$ cat src/rtl/nn_stream_loader.sv
// nn_stream_loader: serialises a byte stream LSB-first into weight then input memory, then runs the compute handshake.
module nn_stream_loader #(
  parameter int W_ADDR_LEN = 20,
  parameter int X_ADDR_LEN = 10,
  parameter int W_SEL_LEN  = 2,
  parameter int X_SEL_LEN  = 2,
  parameter int W_LOAD_LEN = 100352,
  parameter int X_LOAD_LEN = 784
) (
  input  logic                  clk,
  input  logic                  rst,
  input  logic                  start,
  input  logic [W_SEL_LEN-1:0]  w_sel_cfg,
  input  logic [X_SEL_LEN-1:0]  x_sel_cfg,
  input  logic [7:0]            s_data,
  input  logic                  s_valid,
  output logic                  s_ready,
  output logic                  load_compute_ctrl,
  output logic                  en_compute,
  input  logic                  compute_finish,
  output logic                  w_wq_oc,
  output logic [W_ADDR_LEN-1:0] w_addr_oc,
  output logic                  x_wq_oc,
  output logic [X_ADDR_LEN-1:0] x_addr_oc,
  output logic                  wx_write_oc,
  output logic [W_SEL_LEN-1:0]  w_sel_oc,
  output logic [X_SEL_LEN-1:0]  x_sel_oc,
  output logic                  busy,
  output logic                  done,
  output logic [31:0]           compute_cycles
);
  typedef enum logic [2:0] {IDLE, LOAD_W, LOAD_X, COMPUTE, DONE} state_t;
  localparam logic [W_ADDR_LEN-1:0] W_LAST = W_ADDR_LEN'(W_LOAD_LEN - 1);
  localparam logic [X_ADDR_LEN-1:0] X_LAST = X_ADDR_LEN'(X_LOAD_LEN - 1);
  state_t st_q, st_d;
  logic [6:0] sr_q, sr_d;
  logic [3:0] cnt_q, cnt_d;
  logic fin_q, fin_d;
  logic [W_ADDR_LEN-1:0] w_cnt_q, w_cnt_d, w_addr_q, w_addr_d;
  logic [X_ADDR_LEN-1:0] x_cnt_q, x_cnt_d, x_addr_q, x_addr_d;
  logic [W_SEL_LEN-1:0] w_sel_q, w_sel_d;
  logic [X_SEL_LEN-1:0] x_sel_q, x_sel_d;
  logic s_ready_q, s_ready_d, lcc_q, lcc_d, en_q, en_d, w_wq_q, w_wq_d, x_wq_q, x_wq_d;
  logic wx_q, wx_d, busy_q, busy_d, done_q, done_d;
  logic [31:0] cc_q, cc_d;
  logic loading, have, bit_v;
  // fin_q marks the cycle presenting a phase's final write; the state advances only after it
  always_comb begin
    st_d = st_q;
    sr_d = sr_q;
    cnt_d = cnt_q;
    fin_d = 1'b0;
    w_cnt_d = w_cnt_q;
    x_cnt_d = x_cnt_q;
    w_addr_d = w_addr_q;
    x_addr_d = x_addr_q;
    w_sel_d = w_sel_q;
    x_sel_d = x_sel_q;
    w_wq_d = 1'b0;
    x_wq_d = 1'b0;
    wx_d = wx_q;
    cc_d = cc_q;
    loading = st_q == LOAD_W || st_q == LOAD_X;
    have = loading && !fin_q && (cnt_q != 4'd0 || (s_ready_q && s_valid));
    bit_v = cnt_q != 4'd0 ? sr_q[0] : s_data[0];
    if (have) begin
      sr_d = cnt_q != 4'd0 ? sr_q >> 1 : s_data[7:1];
      cnt_d = cnt_q != 4'd0 ? cnt_q - 4'd1 : 4'd7;
      wx_d = bit_v;
      if (st_q == LOAD_W) begin
        w_wq_d = 1'b1;
        w_addr_d = w_cnt_q;
        w_cnt_d = w_cnt_q + 1'b1;
        fin_d = w_cnt_q == W_LAST;
      end else begin
        x_wq_d = 1'b1;
        x_addr_d = x_cnt_q;
        x_cnt_d = x_cnt_q + 1'b1;
        fin_d = x_cnt_q == X_LAST;
      end
      cnt_d = fin_d ? 4'd0 : cnt_d;
    end
    if (fin_q) begin
      st_d = st_q == LOAD_W ? LOAD_X : COMPUTE;
      cc_d = st_q == LOAD_W ? cc_q : 32'd0;
    end
    if (st_q == COMPUTE) begin
      cc_d = &cc_q ? cc_q : cc_q + 32'd1;
      st_d = compute_finish ? DONE : st_q;
    end
    if ((st_q == IDLE || st_q == DONE) && start) begin
      st_d = LOAD_W;
      cnt_d = 4'd0;
      w_cnt_d = '0;
      x_cnt_d = '0;
      w_addr_d = '0;
      x_addr_d = '0;
      w_sel_d = w_sel_cfg;
      x_sel_d = x_sel_cfg;
    end
    s_ready_d = (st_d == LOAD_W || st_d == LOAD_X) && cnt_d == 4'd0 && !fin_d;
    lcc_d = st_d != COMPUTE;
    en_d = st_d == COMPUTE;
    busy_d = st_d == LOAD_W || st_d == LOAD_X || st_d == COMPUTE;
    done_d = st_d == DONE;
  end
  always_ff @(posedge clk or posedge rst) begin
    if (rst) begin
      st_q <= IDLE;
      sr_q <= '0;
      cnt_q <= '0;
      fin_q <= 1'b0;
      w_cnt_q <= '0;
      x_cnt_q <= '0;
      w_addr_q <= '0;
      x_addr_q <= '0;
      w_sel_q <= '0;
      x_sel_q <= '0;
      s_ready_q <= 1'b0;
      lcc_q <= 1'b1;
      en_q <= 1'b0;
      w_wq_q <= 1'b0;
      x_wq_q <= 1'b0;
      wx_q <= 1'b0;
      busy_q <= 1'b0;
      done_q <= 1'b0;
      cc_q <= '0;
    end else begin
      st_q <= st_d;
      sr_q <= sr_d;
      cnt_q <= cnt_d;
      fin_q <= fin_d;
      w_cnt_q <= w_cnt_d;
      x_cnt_q <= x_cnt_d;
      w_addr_q <= w_addr_d;
      x_addr_q <= x_addr_d;
      w_sel_q <= w_sel_d;
      x_sel_q <= x_sel_d;
      s_ready_q <= s_ready_d;
      lcc_q <= lcc_d;
      en_q <= en_d;
      w_wq_q <= w_wq_d;
      x_wq_q <= x_wq_d;
      wx_q <= wx_d;
      busy_q <= busy_d;
      done_q <= done_d;
      cc_q <= cc_d;
    end
  end
  assign s_ready = s_ready_q;
  assign load_compute_ctrl = lcc_q;
  assign en_compute = en_q;
  assign w_wq_oc = w_wq_q;
  assign w_addr_oc = w_addr_q;
  assign x_wq_oc = x_wq_q;
  assign x_addr_oc = x_addr_q;
  assign wx_write_oc = wx_q;
  assign w_sel_oc = w_sel_q;
  assign x_sel_oc = x_sel_q;
  assign busy = busy_q;
  assign done = done_q;
  assign compute_cycles = cc_q;
endmodule

$ cat config.mk
export PLATFORM = asap7
export DESIGN_NAME = nn_stream_loader
export DESIGN_NICKNAME = d
export VERILOG_FILES = /design/src/rtl/nn_stream_loader.sv
export SDC_FILE = /design/constraint.sdc
export NUM_CORES = 1
export LEC_CHECK = 0
export BUFFER_PORTS_ARGS = -buffer_cell BUFx4_ASAP7_75t_R
export CAP_MARGIN = 20
export CORE_ASPECT_RATIO = 0.75
export CORE_MARGIN = 2
export CORE_UTILIZATION = 30
export CORNER = TC
export CTS_CLUSTER_DIAMETER = 5
export CTS_CLUSTER_SIZE = 8
export DETAILED_ROUTE_END_ITERATION = 12
export GPL_TIMING_DRIVEN = 0
export SLEW_MARGIN = 20
export SYNTH_ARGS = -nofsm -noshare
export SYNTH_HDL_FRONTEND = slang
export SYNTH_SLANG_ARGS = --single-unit
$ cat constraint.sdc
# times in ps, capacitances in fF
create_clock -name clk -period 800 [get_ports clk]
set_clock_uncertainty 15 [all_clocks]
set_input_delay 160 -clock clk [delete_from_list [all_inputs] [get_ports clk]]
set_output_delay 160 -clock clk [all_outputs]
set_load 0.5 [all_outputs]
# [After elaboration in Yosys (flattened, before gate mapping)]
# Index checks and enable logic that the tools add are counted.
[totals] ramBits=0 mem_count=0 latch_bits=0 regBits=119 input_bits=17 mem_bits_ro=0
[op_classes] addsub=4 div=0 n_lt_le_gt_ge=0 bitwise=0 n_eq_ne=14 n_reduce_logical=23 n_mul=0 shifts=0 n_mux=34
[ops] operator="32-bit two-way mux" count=4
[ops] operator="20-bit two-way mux" count=6
[ops] operator="10-bit two-way mux" count=6
[ops] operator="32-bit by 1-bit adder with 32-bit output, second input constant" count=1
[ops] operator="32-bit AND reduction" count=1
[ops] operator="20-bit by 1-bit adder with 20-bit output, second input constant" count=1
[ops] operator="20-bit by 17-bit equality test with 1-bit output, second input constant" count=1
[ops] operator="4-bit two-way mux" count=4
[ops] operator="3-bit by 2-bit equality test with 1-bit output, second input constant" count=4
[ops] operator="3-bit two-way mux" count=4
[ops] operator="10-bit by 1-bit adder with 10-bit output, second input constant" count=1
[ops] operator="10-bit equality test, second input constant" count=1
[ops] operator="1-bit two-way mux" count=9
[ops] operator="7-bit two-way mux" count=1
[ops] operator="3-bit by 1-bit equality test with 1-bit output, second input constant" count=2
[ops] operator="3-bit equality test, second input constant" count=2
[ops] operator="1-bit logical AND" count=6
[ops] operator="2-bit nonzero test" count=3
[ops] operator="1-bit logical OR" count=5
[ops] operator="4-bit zero test" count=1
[ops] operator="2-bit by 1-bit != test with 1-bit output, second input constant" count=2
[ops] operator="2-bit AND reduction" count=2
[ops] operator="4-bit nonzero test" count=1
[ops] operator="4-bit by 1-bit subtractor with 4-bit output, second input constant" count=1
[ops] operator="other kinds (5)" count=6

# [Depth between registers and ports, before layout]
# Gate-level depths: netlist of the first run.
[depth] word_depth=11 depth_mapped=8 mapped_depth_nobuf=6

# [Least setup slack after synthesis of the first run]
# OpenSTA, ideal clock, no wires.
[synth_path] kind="in2reg" start="input s_valid" end="register w_cnt_q[12]" setup_slack_ps=419.1 t_required_ps=766.2 setup_ps=18.8 arrival_time_ps=347.1 stages=7 cell_sequence="INVx1 > OA21x2 > OR3x1 > AO21x1 > BUFx2 > XOR2x2 > AND2x2"
[synth_via] elab_chain_cells=5
[synth_rtl] element="start: declaration" line_no="16" source="input logic s_valid,"
[synth_rtl] element="1-bit logical AND" line_no="64" source="have = loading && !fin_q && (cnt_q != 4'd0 || (s_ready_q && s_valid));"
[synth_rtl] element="1-bit logical OR" line_no="64"
[synth_rtl] element="1-bit logical AND" line_no="64"
[synth_rtl] element="2-bit nonzero test (no line)"
[synth_rtl] element="2-bit AND reduction (no line)"
[synth_rtl] element="end signal: assignment" line_no="133" source="w_cnt_q <= w_cnt_d;"
[synth_rtl] element="end: declaration" line_no="39" source="logic [W_ADDR_LEN-1:0] w_cnt_q, w_cnt_d, w_addr_q, w_addr_d;"
# Every way passes these cells.
# A chain may end at the register's enable or synchronous reset.

# [Worst setup path after layout of the first run]
[layout_path] start="register cc_q[0] (netlist: compute_cycles[0])" end="register cc_q[10] (netlist: compute_cycles[10])"
[layout_via] elab_chain_cells=3 elab_cells_between_ends=6 cone_classes="add/sub (1); eq/ne (1); mux (2); reduce/logical (2)"
[layout_rtl] element="start: declaration" line_no="45" source="logic [31:0] cc_q, cc_d;"
[layout_rtl] element="start signal: assignment" line_no="127" source="cc_q <= '0;"
[layout_rtl] element="start signal: assignment" line_no="147" source="cc_q <= cc_d;"
[layout_rtl] element="32-bit by 1-bit adder with 32-bit output or 32-bit AND reduction (tied branches)" line_no="88" source="cc_d = &cc_q ? cc_q : cc_q + 32'd1;"
[layout_rtl] element="32-bit two-way mux or 2-bit != test (tied branches)"
[layout_rtl] element="32-bit two-way mux or 3-bit AND reduction (tied branches)"
# Parallel ways exist; a longest one is shown, timed or not. The select of a mux whose other input is x is not followed.

==> out/qor.yml, run 1 <==
setup_viol_count_final: 0
dieHeight_um: 18.89
fin_nets: 844
multi_input_area_um2: 36.87
power.internal_mw: 0.3779
n_antenna_cell: 0
fmax_ghz: 2.431
drt_iter0_markers: 146
io_buffers: 90
yosys.cell_types.count: 35
seq_power_share: 0.311
place_ws_ps: 355.0
dieArea_um2: 450.4
status: "finished clean"
crit_slowest_cell: "DFFASRHQNx1"
hp-class: "flip-flop to flip-flop"
hold_violations: 0
grt_max_degree: 44
relSlewSlack: 0.6177
combPwrFrac: 0.375
ant_nets: 0
cts_tree: "done"
grt_pass1_vias: 5695
postRouteWirelength_mm: 2.041
path_clk_slew_ps: 16
switching_power_mw: 0.2276
max-cap-violations: 0
clk_latency_ps: 90
ioPinCount: 91
path_class: "flip-flop to flip-flop"
path_max_fanout: 10
syn_inst: 598
yosysTopAreaCell: "DFFASRHQNx1"
drt-m2-wl_um: 877
final_layout_size_suffix_gt1_frac: 0.2905
p_sw_frac: 0.3758
cts_root_buffer: "BUFx4"
synth_top_area_frac: 0.5090
dr_total_vias: 6521
grt.total_usage: 0.05487
p_clk_frac: 0.314
maxSlewViolCount: 0
drc: 0
cts.sinks: 119
synth.avg_cell_area_um2: 0.1482
row_count: 54
fin_crit_ps: 411.3
start_kind: "flip-flop"
wl_m3_um: 916
worstMarginPinSlew_ps: 122.3
initial_core_util: 0.3076
p_leak_nw: 88.88
seqCellArea_um2: 45.11
final.setup.worst_slack_ps: 388.7
vias_per_cell: 6.879
cts_htree_levels: 4
rsz0062_at_grt: "no"
ctsLongestPathBuffers: 2
netlist_top_cells_count: "119 x DFFASRHQNx1, 94 x INVx1, 41 x OR3x1, 35 x AO21x1, 34 x OAI21x1"
cts_buffers: 17
fin_setup_tns_ps: 0
cp.required_ps: 845
yosys-top-cells-area: "DFFASRHQNx1 51%, INVx1 4.6%, OAI21x1 4.5%"
hpwlAfterDp_mm: 1.517
firstDrtPassIters: 4
grt_pass1_wl_mm: 3.136
arrival_ps: 457
wire_per_inst_um: 2.153
async_flop_share: 1.000
powerDensity_nw_per_um2: 5404
fillers: 1392
ctsResizeCount: 0
yosys_warnings: 1
cts_setup_buffers: 0
synth_seq_area_share: 0.5090
routabilityCongestion: 0.5406
netlist_area_um2: 88.63
grt.overflow.total: 0
ir_drop_uv: 1582
wl_m4_um: 175
finalCritPeriodShare: 0.5141
max_stage_delay_ps: 74
ys_ff_latch: 119
crit_chain: "OR4x2, NOR2x1, AND3x1, AO31x2, BUFx2, NAND2x1, AOI22x1"
holdBufCountCts: 0
fp.coreArea_um2: 288.2
syn_to_final_growth_pct: 26.44
ys.flop_type: "DFFASRHQNx1"
chipWidth_um: 23.85
critPathCaptureType: "flip-flop"
yosysMostFrequentCell: "DFFASRHQNx1"
## cell type report
| cell class | instances | share of cell area |
|---|---|---|
| repair buffers | 92 | 0.08977 |
| multi-input cells | 351 | 0.3290 |
| clock inverters | 10 | 0.007286 |
| clock buffers | 22 | 0.03747 |
| well taps | 108 | 0.02810 |
| plain buffers | 33 | 0.02225 |
| inverters | 94 | 0.03708 |
| tie cells | 119 | 0.04645 |
| flip-flops and latches | 119 | 0.4025 |
## per-stage QoR
| stage | cells | cell area, um2 | hold WS [ps] | util | total power, mW |
|---|---|---|---|---|---|
| global route | 948 | 112.1 | 43.43 | 0.3889 | 0.6316 |
| floorplan | 716 | 93.79 | 40.05 | - | 0.3650 |
| detailed placement | 916 | 107.0 | 42.25 | 0.3715 | 0.4196 |
| CTS | 948 | 112.1 | 41.82 | 0.3889 | 0.6110 |
| finish | 948 | 112.1 | 41.53 | 0.3889 | 0.6056 |
| global placement | 914 | 106.1 | 41.75 | 0.3683 | 0.4180 |
## worst max-delay path, delay by kind of cell, from the launching register on
kind | cells | cell delay [ps]
AOI/OAI and AO/OA | 2 | 67
buffers and inverters | 1 | 51
DFF | 1 | 74
and+or+nand+nor | 4 | 174
## power by group through the flow
stage | clock network, mW | registers (mW) | logic [mW]
floorplan | 0 | 0.188 | 0.177
global placement | 0 | 0.192 | 0.226
detailed placement | 0 | 0.191 | 0.228
CTS | 0.194 | 0.189 | 0.229
global route | 0.200 | 0.190 | 0.241
finish | 0.190 | 0.188 | 0.227
## flip-flops by register name, summed over array words and instances (netlist names), 2 cells and up
register	flops
compute_cycles	32
w_addr_oc	20
w_cnt_q	20
x_addr_oc	10
x_cnt_q	10
sr_q	7
cnt_q	4
st_q	3
w_sel_oc	2
x_sel_oc	2
## metal layers
layer | vias to the layer above | global-route usage | part of all wire
M1 | 2390 | - | -
M2 | 3692 | 0.1369 | 0.43
M3 | 362 | 0.09632 | 0.45
M4 | 77 | 0.02213 | 0.086
M5 | 0 | 0.01544 | 0.035
M6 | 0 | 0 | 0
M7 | - | 0 | 0
## cells in the final DEF, fill, tap and decap left out, drive strengths merged, types with 25 or more instances in the layout
| cell | netlist | final |
|---|---|---|
| NAND2 | 25 | 25 |
| BUF | 33 | 147 |
| DFFASRHQN | 119 | 119 |
| AO21 | 35 | 35 |
| AND3 | 30 | 30 |
| TIEHI | 1 | 119 |
| OR3 | 41 | 41 |
| INV | 94 | 104 |
| OAI21 | 34 | 34 |
## path summary, 6_finish.rpt
kind	from	endpoint	slack [ps]	cells after the start
worst max register to register	compute_cycles[0]$_DFFE_PP0P_	compute_cycles[10]$_DFFE_PP0P_	389	7
worst min-delay path	sr_q[1]$_DFFE_PP0P_	sr_q[1]$_DFFE_PP0P_	42	1
min in group asynchronous	rst	compute_cycles[9]$_DFFE_PP0P_	84	2
max in group asynchronous	rst	st_q[0]$_DFF_PP0_	569	3
worst min register to register	sr_q[1]$_DFFE_PP0P_	sr_q[1]$_DFFE_PP0P_	42	1
worst max-delay path	compute_cycles[0]$_DFFE_PP0P_	compute_cycles[10]$_DFFE_PP0P_	389	7
## cell families (layout without fill, tap and decap cells)
| kind of cell | Yosys count | in the layout | synth area share |
|---|---|---|---|
| and+or+nand+nor | 183 | 183 | 0.1902 |
| AOI/OAI and AO/OA | 157 | 157 | 0.2060 |
| buffers and inverters | 127 | 251 | 0.07452 |
| DFF | 119 | 119 | 0.5090 |
| xor gates and xnor gates | 11 | 11 | 0.01990 |
| other | 1 | 119 | 0.0004935 |
Note: power is estimated with default switching activity, not from simulation.
==> run 2: changes to the inputs <==
ABC_AREA = 1   (was default)
clock period = 410 ps   (was 800 ps; I/O delays follow)
==> run 2 against run 1 <==
Against the previous run: routed wire length rose by 6.9%; maximum frequency rose by 11%; sequential share of layout area fell by 3.1 points; non-clock buffer count fell by 9; die area rose by 8.3%; cell area rose by 8.3%; sequential power rose by 110%; register-to-register slack got worse by 350 ps; core utilization fell by 0.85 points; combinational power rose to 2.9 times the previous value; critical endpoint is now w_cnt_q[1]$_DFFE_PP0P_.
==> out/qor.yml, run 2 <==
cts_htree_levels: 4  # unchanged
hold_violations: 0  # unchanged
wire_per_inst_um: 2.098  # -2.5%
n_antenna_cell: 0  # unchanged
drt-m2-wl_um: 987  # +13%
chipWidth_um: 24.84  # +4.2%
max_stage_delay_ps: 59  # -15 ps
yosys.cell_types.count: 34  # -2.9%
start_kind: "flip-flop"
p_leak_nw: 95.39  # +7.3%
synth_top_area_frac: 0.4616  # -0.04738
critPathBufInv: 2  # +1
worstMarginPinSlew_ps: 113.6  # -8.701 ps
final_util: 0.3804  # -0.008452
wl_m3_um: 959  # +4.7%
path_max_fanout: 10  # unchanged
firstDrtPassIters: 3  # -1
maxSlewViolCount: 0  # unchanged
syn_to_final_growth_pct: 24.23
synth.avg_cell_area_um2: 0.1425  # -3.9%
dieHeight_um: 19.63  # +4.0%
yosysTopAreaCell: "DFFASRHQNx1"
yosysMostFrequentCell: "INVx1"
powerDensity_nw_per_um2: 11850  # +120%
ir_drop_uv: 5638  # +260%
fin_nets: 932  # +10%
cts_tree: "done"
cts_root_buffer: "BUFx4"
postRouteWirelength_mm: 2.182  # +6.9%
ioPinCount: 91  # unchanged
grt.total_usage: 0.05467  # -0.0001996
vias_per_cell: 6.607  # -4.0%
cts_buffers: 17  # unchanged
yosys-top-cells-area: "DFFASRHQNx1 46%, OAI21x1 6.0%, INVx1 6.0%"
path_common_cell: "NOR2x2"
crit_chain: "BUFx6f, AOI211x1, NAND2x2, NOR2x2, NOR2x2, INVx2, AND3x1, AOI21x1"
dr_total_vias: 6871  # +5.4%
path_clk_slew_ps: 14  # -3 ps
fin_crit_ps: 371.7  # -39.58 ps
mostFrequentLayoutCell: "INVx1"
drc: 0  # unchanged
ys.flop_type: "DFFASRHQNx1"
netlist_top_cells_count: "133 x INVx1, 119 x DFFASRHQNx1, 57 x NOR2x1, 56 x NAND2x1, 50 x OAI21x1"
status: "finished clean"
arrival_ps: 420  # -36 ps
ant_nets: 0  # unchanged
critical_path.top_delay_family: "simple AND/OR/NAND/NOR gates"
grt.overflow.total: 0  # unchanged
synth_seq_area_share: 0.4616  # -0.04738
async_flop_share: 1.000  # unchanged
fmax_ghz: 2.690  # +11%
hpwlAfterDp_mm: 1.647  # +8.5%
netlist_area_um2: 97.73  # +10%
routabilityCongestion: 0.5337  # -1.3%
drt_iter0_markers: 158  # +8.2%
io_buffers: 90  # unchanged
hp-class: "input port to asynchronous set/reset pin"
cts.sinks: 119  # unchanged
setup_viol_count_final: 0  # unchanged
max-cap-violations: 0  # unchanged
path_class: "flip-flop to flip-flop"
cts_setup_buffers: 0  # unchanged
hold_ws_ps: 3.850  # -37.68 ps
ctsResizeCount: 0  # unchanged
grt_max_degree: 47  # +6.8%
fp.coreArea_um2: 319.1  # +11%
critPathCaptureType: "flip-flop"
clk_latency_ps: 84  # -6 ps
holdBufCountCts: 0  # unchanged
cp.required_ps: 458  # -387 ps
ys_ff_latch: 119  # unchanged
crit_slowest_cell: "DFFASRHQNx1"
yosys_warnings: 1  # unchanged
largest_reg_flops: 32  # unchanged
wl_m4_um: 173  # -1.1%
finalCritPeriodShare: 0.9066  # +0.3925
final_layout_size_suffix_gt1_frac: 0.2333  # -0.05721
initial_core_util: 0.3062  # -0.001338
syn_inst: 686  # +15%
dieArea_um2: 487.7  # +8.3%
mostFrequentLayoutCells: "132 x INVx1, 119 x DFFASRHQNx1, 119 x TIEHIx1"
grt_pass1_vias: 6252  # +9.8%
ctsLongestPathBuffers: 2  # unchanged
row_count: 57  # +5.6%
grt_pass1_wl_mm: 3.390  # +8.1%
relSlewSlack: 0.6449  # +0.02719
rsz0062_at_grt: "no"
[run 2: cell count changes after synthesis, sizes merged, moves of 11 or more]
cell / previous run / this run
INV: 94 / 137
OAI22: 21 / 8
OR4: 16 / 5
OR3: 41 / 12
OR2: 13 / 0
NAND3: 1 / 15
AO32: 5 / 27
OA211: 18 / 1
XOR2: 9 / 30
NOR2: 19 / 63
OA21: 17 / 5
OAI21: 34 / 50
NAND2: 25 / 57
AO22: 0 / 17
[run 2: path summary, 6_finish.rpt]
path	depth (start not counted)	slack [ps]	startpoint	endpoint
max	8	38	st_q[1]$_DFF_PP0_	w_cnt_q[1]$_DFFE_PP0P_
min	2	4	rst	compute_cycles[7]$_DFFE_PP0P_
max reg2reg	8	38	st_q[1]$_DFF_PP0_	w_cnt_q[1]$_DFFE_PP0P_
min reg2reg	1	41	compute_cycles[22]$_DFFE_PP0P_	compute_cycles[22]$_DFFE_PP0P_
max in group asynchronous	4	222	rst	x_cnt_q[5]$_DFFE_PP0P_
min in group clk	2	12	x_sel_cfg[1]	x_sel_oc[1]$_DFFE_PP0P_
[run 2: cell families (layout without fill, tap and decap cells)]
kind of cell           count (synthesis)  in the layout  synth area share
AO/OA/AOI/OAI                        161            161            0.1877
flip-flops                           119            119            0.4616
buffers and inverters                161            283           0.08220
AND/OR/NAND/NOR                      212            212            0.2156
XOR/XNOR                              32             32           0.05251
other                                  1            119         0.0004476
[run 2: where the power goes]
part           internal, mW  leakage [nW]  switching [mW]  total (mW)
clock                 0.237          7.33           0.146       0.383
combinational         0.260          70.3           0.400       0.660
sequential            0.348          17.8          0.0478       0.396
[run 2: stage by stage]
step,std cells,cell area [um2],power (mW),setup TNS [ps],setup WS (ps)
finish,1040,121.4,1.439,0,38.30
global route,1040,121.4,1.502,0,19.73
CTS,1040,121.4,1.453,0,35.18
detailed placement,1010,116.3,1.067,0,38.43
global placement,1008,115.4,1.061,-5.258,-5.258
floorplan,804,102.9,0.9118,0,85.54
[run 2: metal layers]
| metal | global-route usage | part of all wire |
|---|---|---|
| M3 | 0.09693 | 0.44 |
| M4 | 0.02031 | 0.079 |
| M7 | 0 | 0 |
| M2 | 0.1372 | 0.45 |
| M5 | 0.01467 | 0.028 |
| M6 | 0 | 0 |
[run 2: cell type report]
cell class / count / area, um2
fill: 1594 / 197.7
sequential: 119 / 45.11
multi-input combinational: 405 / 44.54
timing repair buffer: 92 / 10.06
inverter: 137 / 6.124
tie: 119 / 5.205
clock buffer: 25 / 4.680
tap: 114 / 3.324
buffer: 24 / 1.954
clock inverter: 5 / 0.4082
==> run 3: changes to the inputs <==
RECOVER_POWER = 25   (was default)
==> run 3 against run 2 <==
Against the previous run: first-iteration DRC count up 1.9%; clock power about the same; sequential cell count is the same; non-clock buffer count stayed put; global-route usage unchanged; die area is the same; critical path depth is the same; hold slack gained 7.9 ps; routed wire length did not move; sequential share of layout area is 0.13 points higher; power about the same; critical path type unchanged; critical endpoint unchanged; highest routed layer unchanged.
==> out/qor.yml, run 3 (synthesized netlist as in run 2, its figures left out) <==
use_m2: 0.1372  # unchanged
maxSlewViolCount: 0  # unchanged
combPwrFrac: 0.459  # about the same
row_count: 57  # unchanged
powerDensity_nw_per_um2: 11880  # +0.27%
routabilityCongestion: 0.5337  # unchanged
relSlewSlack: 0.007901  # -0.6370
path_max_fanout: 10  # unchanged
syn_to_final_growth_pct: 23.81
initial_core_util: 0.3062  # unchanged
cts.sinks: 119  # unchanged
crit_slowest_cell: "DFFASRHQNx1"
path_clk_slew_ps: 14  # about the same
start_kind: "flip-flop"
max_stage_delay_ps: 59  # about the same
cts_setup_buffers: 0  # unchanged
power.internal_mw: 0.8435  # -0.12%
placed_area_um2: 116.3  # unchanged
finalCritPeriodShare: 0.9058  # about the same
ctsResizeCount: 0  # unchanged
arrival_ps: 420  # about the same
path_common_cell: "NOR2x2"
grt_max_degree: 47  # unchanged
dieHeight_um: 19.63  # unchanged
drt_iter0_markers: 161  # +1.9%
hold_violations: 0  # unchanged
switching_power_mw: 0.5943  # about the same
grt_busiest_layer: "M2"
dr_total_vias: 6893  # +0.32%
use_m3: 0.09693  # unchanged
final_layout_size_suffix_gt1_frac: 0.2322  # -0.001080
holdBufCountCts: 0  # unchanged
critPathCaptureType: "flip-flop"
fillers: 1596  # +0.13%
hpwlAfterDp_mm: 1.647  # unchanged
grt.overflow.total: 0  # unchanged
vias_per_cell: 6.628  # +0.32%
cts_root_buffer: "BUFx4"
ioPinCount: 91  # unchanged
cp.required_ps: 458  # about the same
fin_crit_ps: 371.4  # -0.3290 ps
cts_buffers: 17  # unchanged
postRouteWirelength_mm: 2.182  # unchanged
mostFrequentLayoutCell: "INVx1"
ctsLongestPathBuffers: 2  # unchanged
p_leak_nw: 94.66  # -0.76%
path_class: "flip-flop to flip-flop"
hp-class: "input port to flip-flop"
worstMarginPinSlew_ps: 317.5  # +203.8 ps
setup_viol_count_final: 0  # unchanged
p_sw_frac: 0.4133  # about the same
rsz0062_at_grt: "no"
drc: 0  # unchanged
wire_per_inst_um: 2.098  # unchanged
io_buffers: 90  # unchanged
crit_chain: "BUFx6f, AOI211x1, NAND2x2, NOR2x2, NOR2x2, INVx2, AND3x1, AOI21x1"
firstDrtPassIters: 4  # +1
critPathBufInv: 2  # unchanged
status: "finished clean"
fin_nets: 932  # unchanged
ir_drop_uv: 5624  # -0.25%
dieArea_um2: 487.7  # unchanged
cts_tree: "done"
grt_pass1_wl_mm: 3.390  # unchanged
ant_nets: 0  # unchanged
grt.total_usage: 0.05467  # unchanged
fmax_ghz: 2.693  # about the same
largest_reg_flops: 32  # unchanged
critical_path.top_delay_family: "simple AND/OR/NAND/NOR gates"
cts_htree_levels: 4  # unchanged
fp.coreArea_um2: 319.1  # unchanged
n_antenna_cell: 0  # unchanged
mostFrequentLayoutCells: "133 x INVx1, 119 x DFFASRHQNx1, 119 x TIEHIx1"
final_area_um2: 121.0  # -0.34%
chipWidth_um: 24.84  # unchanged
m4_usage: 0.02031  # unchanged
p_clk_frac: 0.266  # about the same
grt_pass1_vias: 6252  # unchanged
max-cap-violations: 0  # unchanged
seq_power_share: 0.275  # about the same
clk_latency_ps: 84  # about the same
instances_no_fill: 1040  # unchanged
dpl.cell_count: 1010  # unchanged
-- run 3: worst paths after layout --
path	end	slack, ps	cells past startpoint	startpoint
setup / recovery	w_cnt_q[1]$_DFFE_PP0P_	39	8	st_q[1]$_DFF_PP0_
hold / removal	x_sel_oc[1]$_DFFE_PP0P_	12	2	x_sel_cfg[1]
setup reg to reg	w_cnt_q[1]$_DFFE_PP0P_	39	8	st_q[1]$_DFF_PP0_
hold reg to reg	compute_cycles[22]$_DFFE_PP0P_	41	1	compute_cycles[22]$_DFFE_PP0P_
max in group asynchronous	w_cnt_q[1]$_DFFE_PP0P_	50	4	rst
min in group asynchronous	compute_cycles[7]$_DFFE_PP0P_	67	2	rst
-- run 3: power by group through the flow --
stage	clock, mW	sequential (mW)	combinational (mW)
global placement	0	0.402	0.659
global route	0.402	0.400	0.699
CTS	0.390	0.396	0.667
finish	0.383	0.396	0.659
floorplan	0	0.396	0.515
detailed placement	0	0.402	0.665
-- run 3: cell type report --
class | count | area (um2) | area share
Inverter | 137 | 6.080 | 0.05025
Clock buffer | 25 | 4.680 | 0.03868
Buffer | 24 | 1.954 | 0.01615
Tap cell | 114 | 3.324 | 0.02747
Multi-Input combinational cell | 405 | 44.54 | 0.3681
Sequential cell | 119 | 45.11 | 0.3728
Timing Repair Buffer | 92 | 9.696 | 0.08013
Clock inverter | 5 | 0.4082 | 0.003374
Tie cell | 119 | 5.205 | 0.04302
-- run 3: per-stage QoR --
| stage | TNS (ps) | hold WS, ps | util | total power [mW] | setup slack [ps] |
|---|---|---|---|---|---|
| after floorplan | 0 | 39.01 | - | 0.9118 | 85.54 |
| after global placement | -5.258 | 41.21 | 0.3617 | 1.061 | -5.258 |
| after detailed placement | 0 | 42.01 | 0.3645 | 1.067 | 38.43 |
| after CTS | 0 | 3.436 | 0.3804 | 1.453 | 35.18 |
| after global routing | 0 | 4.888 | 0.3792 | 1.501 | 19.73 |
| final | 0 | 11.79 | 0.3792 | 1.438 | 38.63 |
-- run 3: layer usage --
layer | wire length [um] | vias to the layer above
M3 | 960 | 317
M4 | 170 | 72
M5 | 62 | 0
M7 | 0 | -
M2 | 988 | 3926
M6 | 0 | 0
M1 | - | 2578
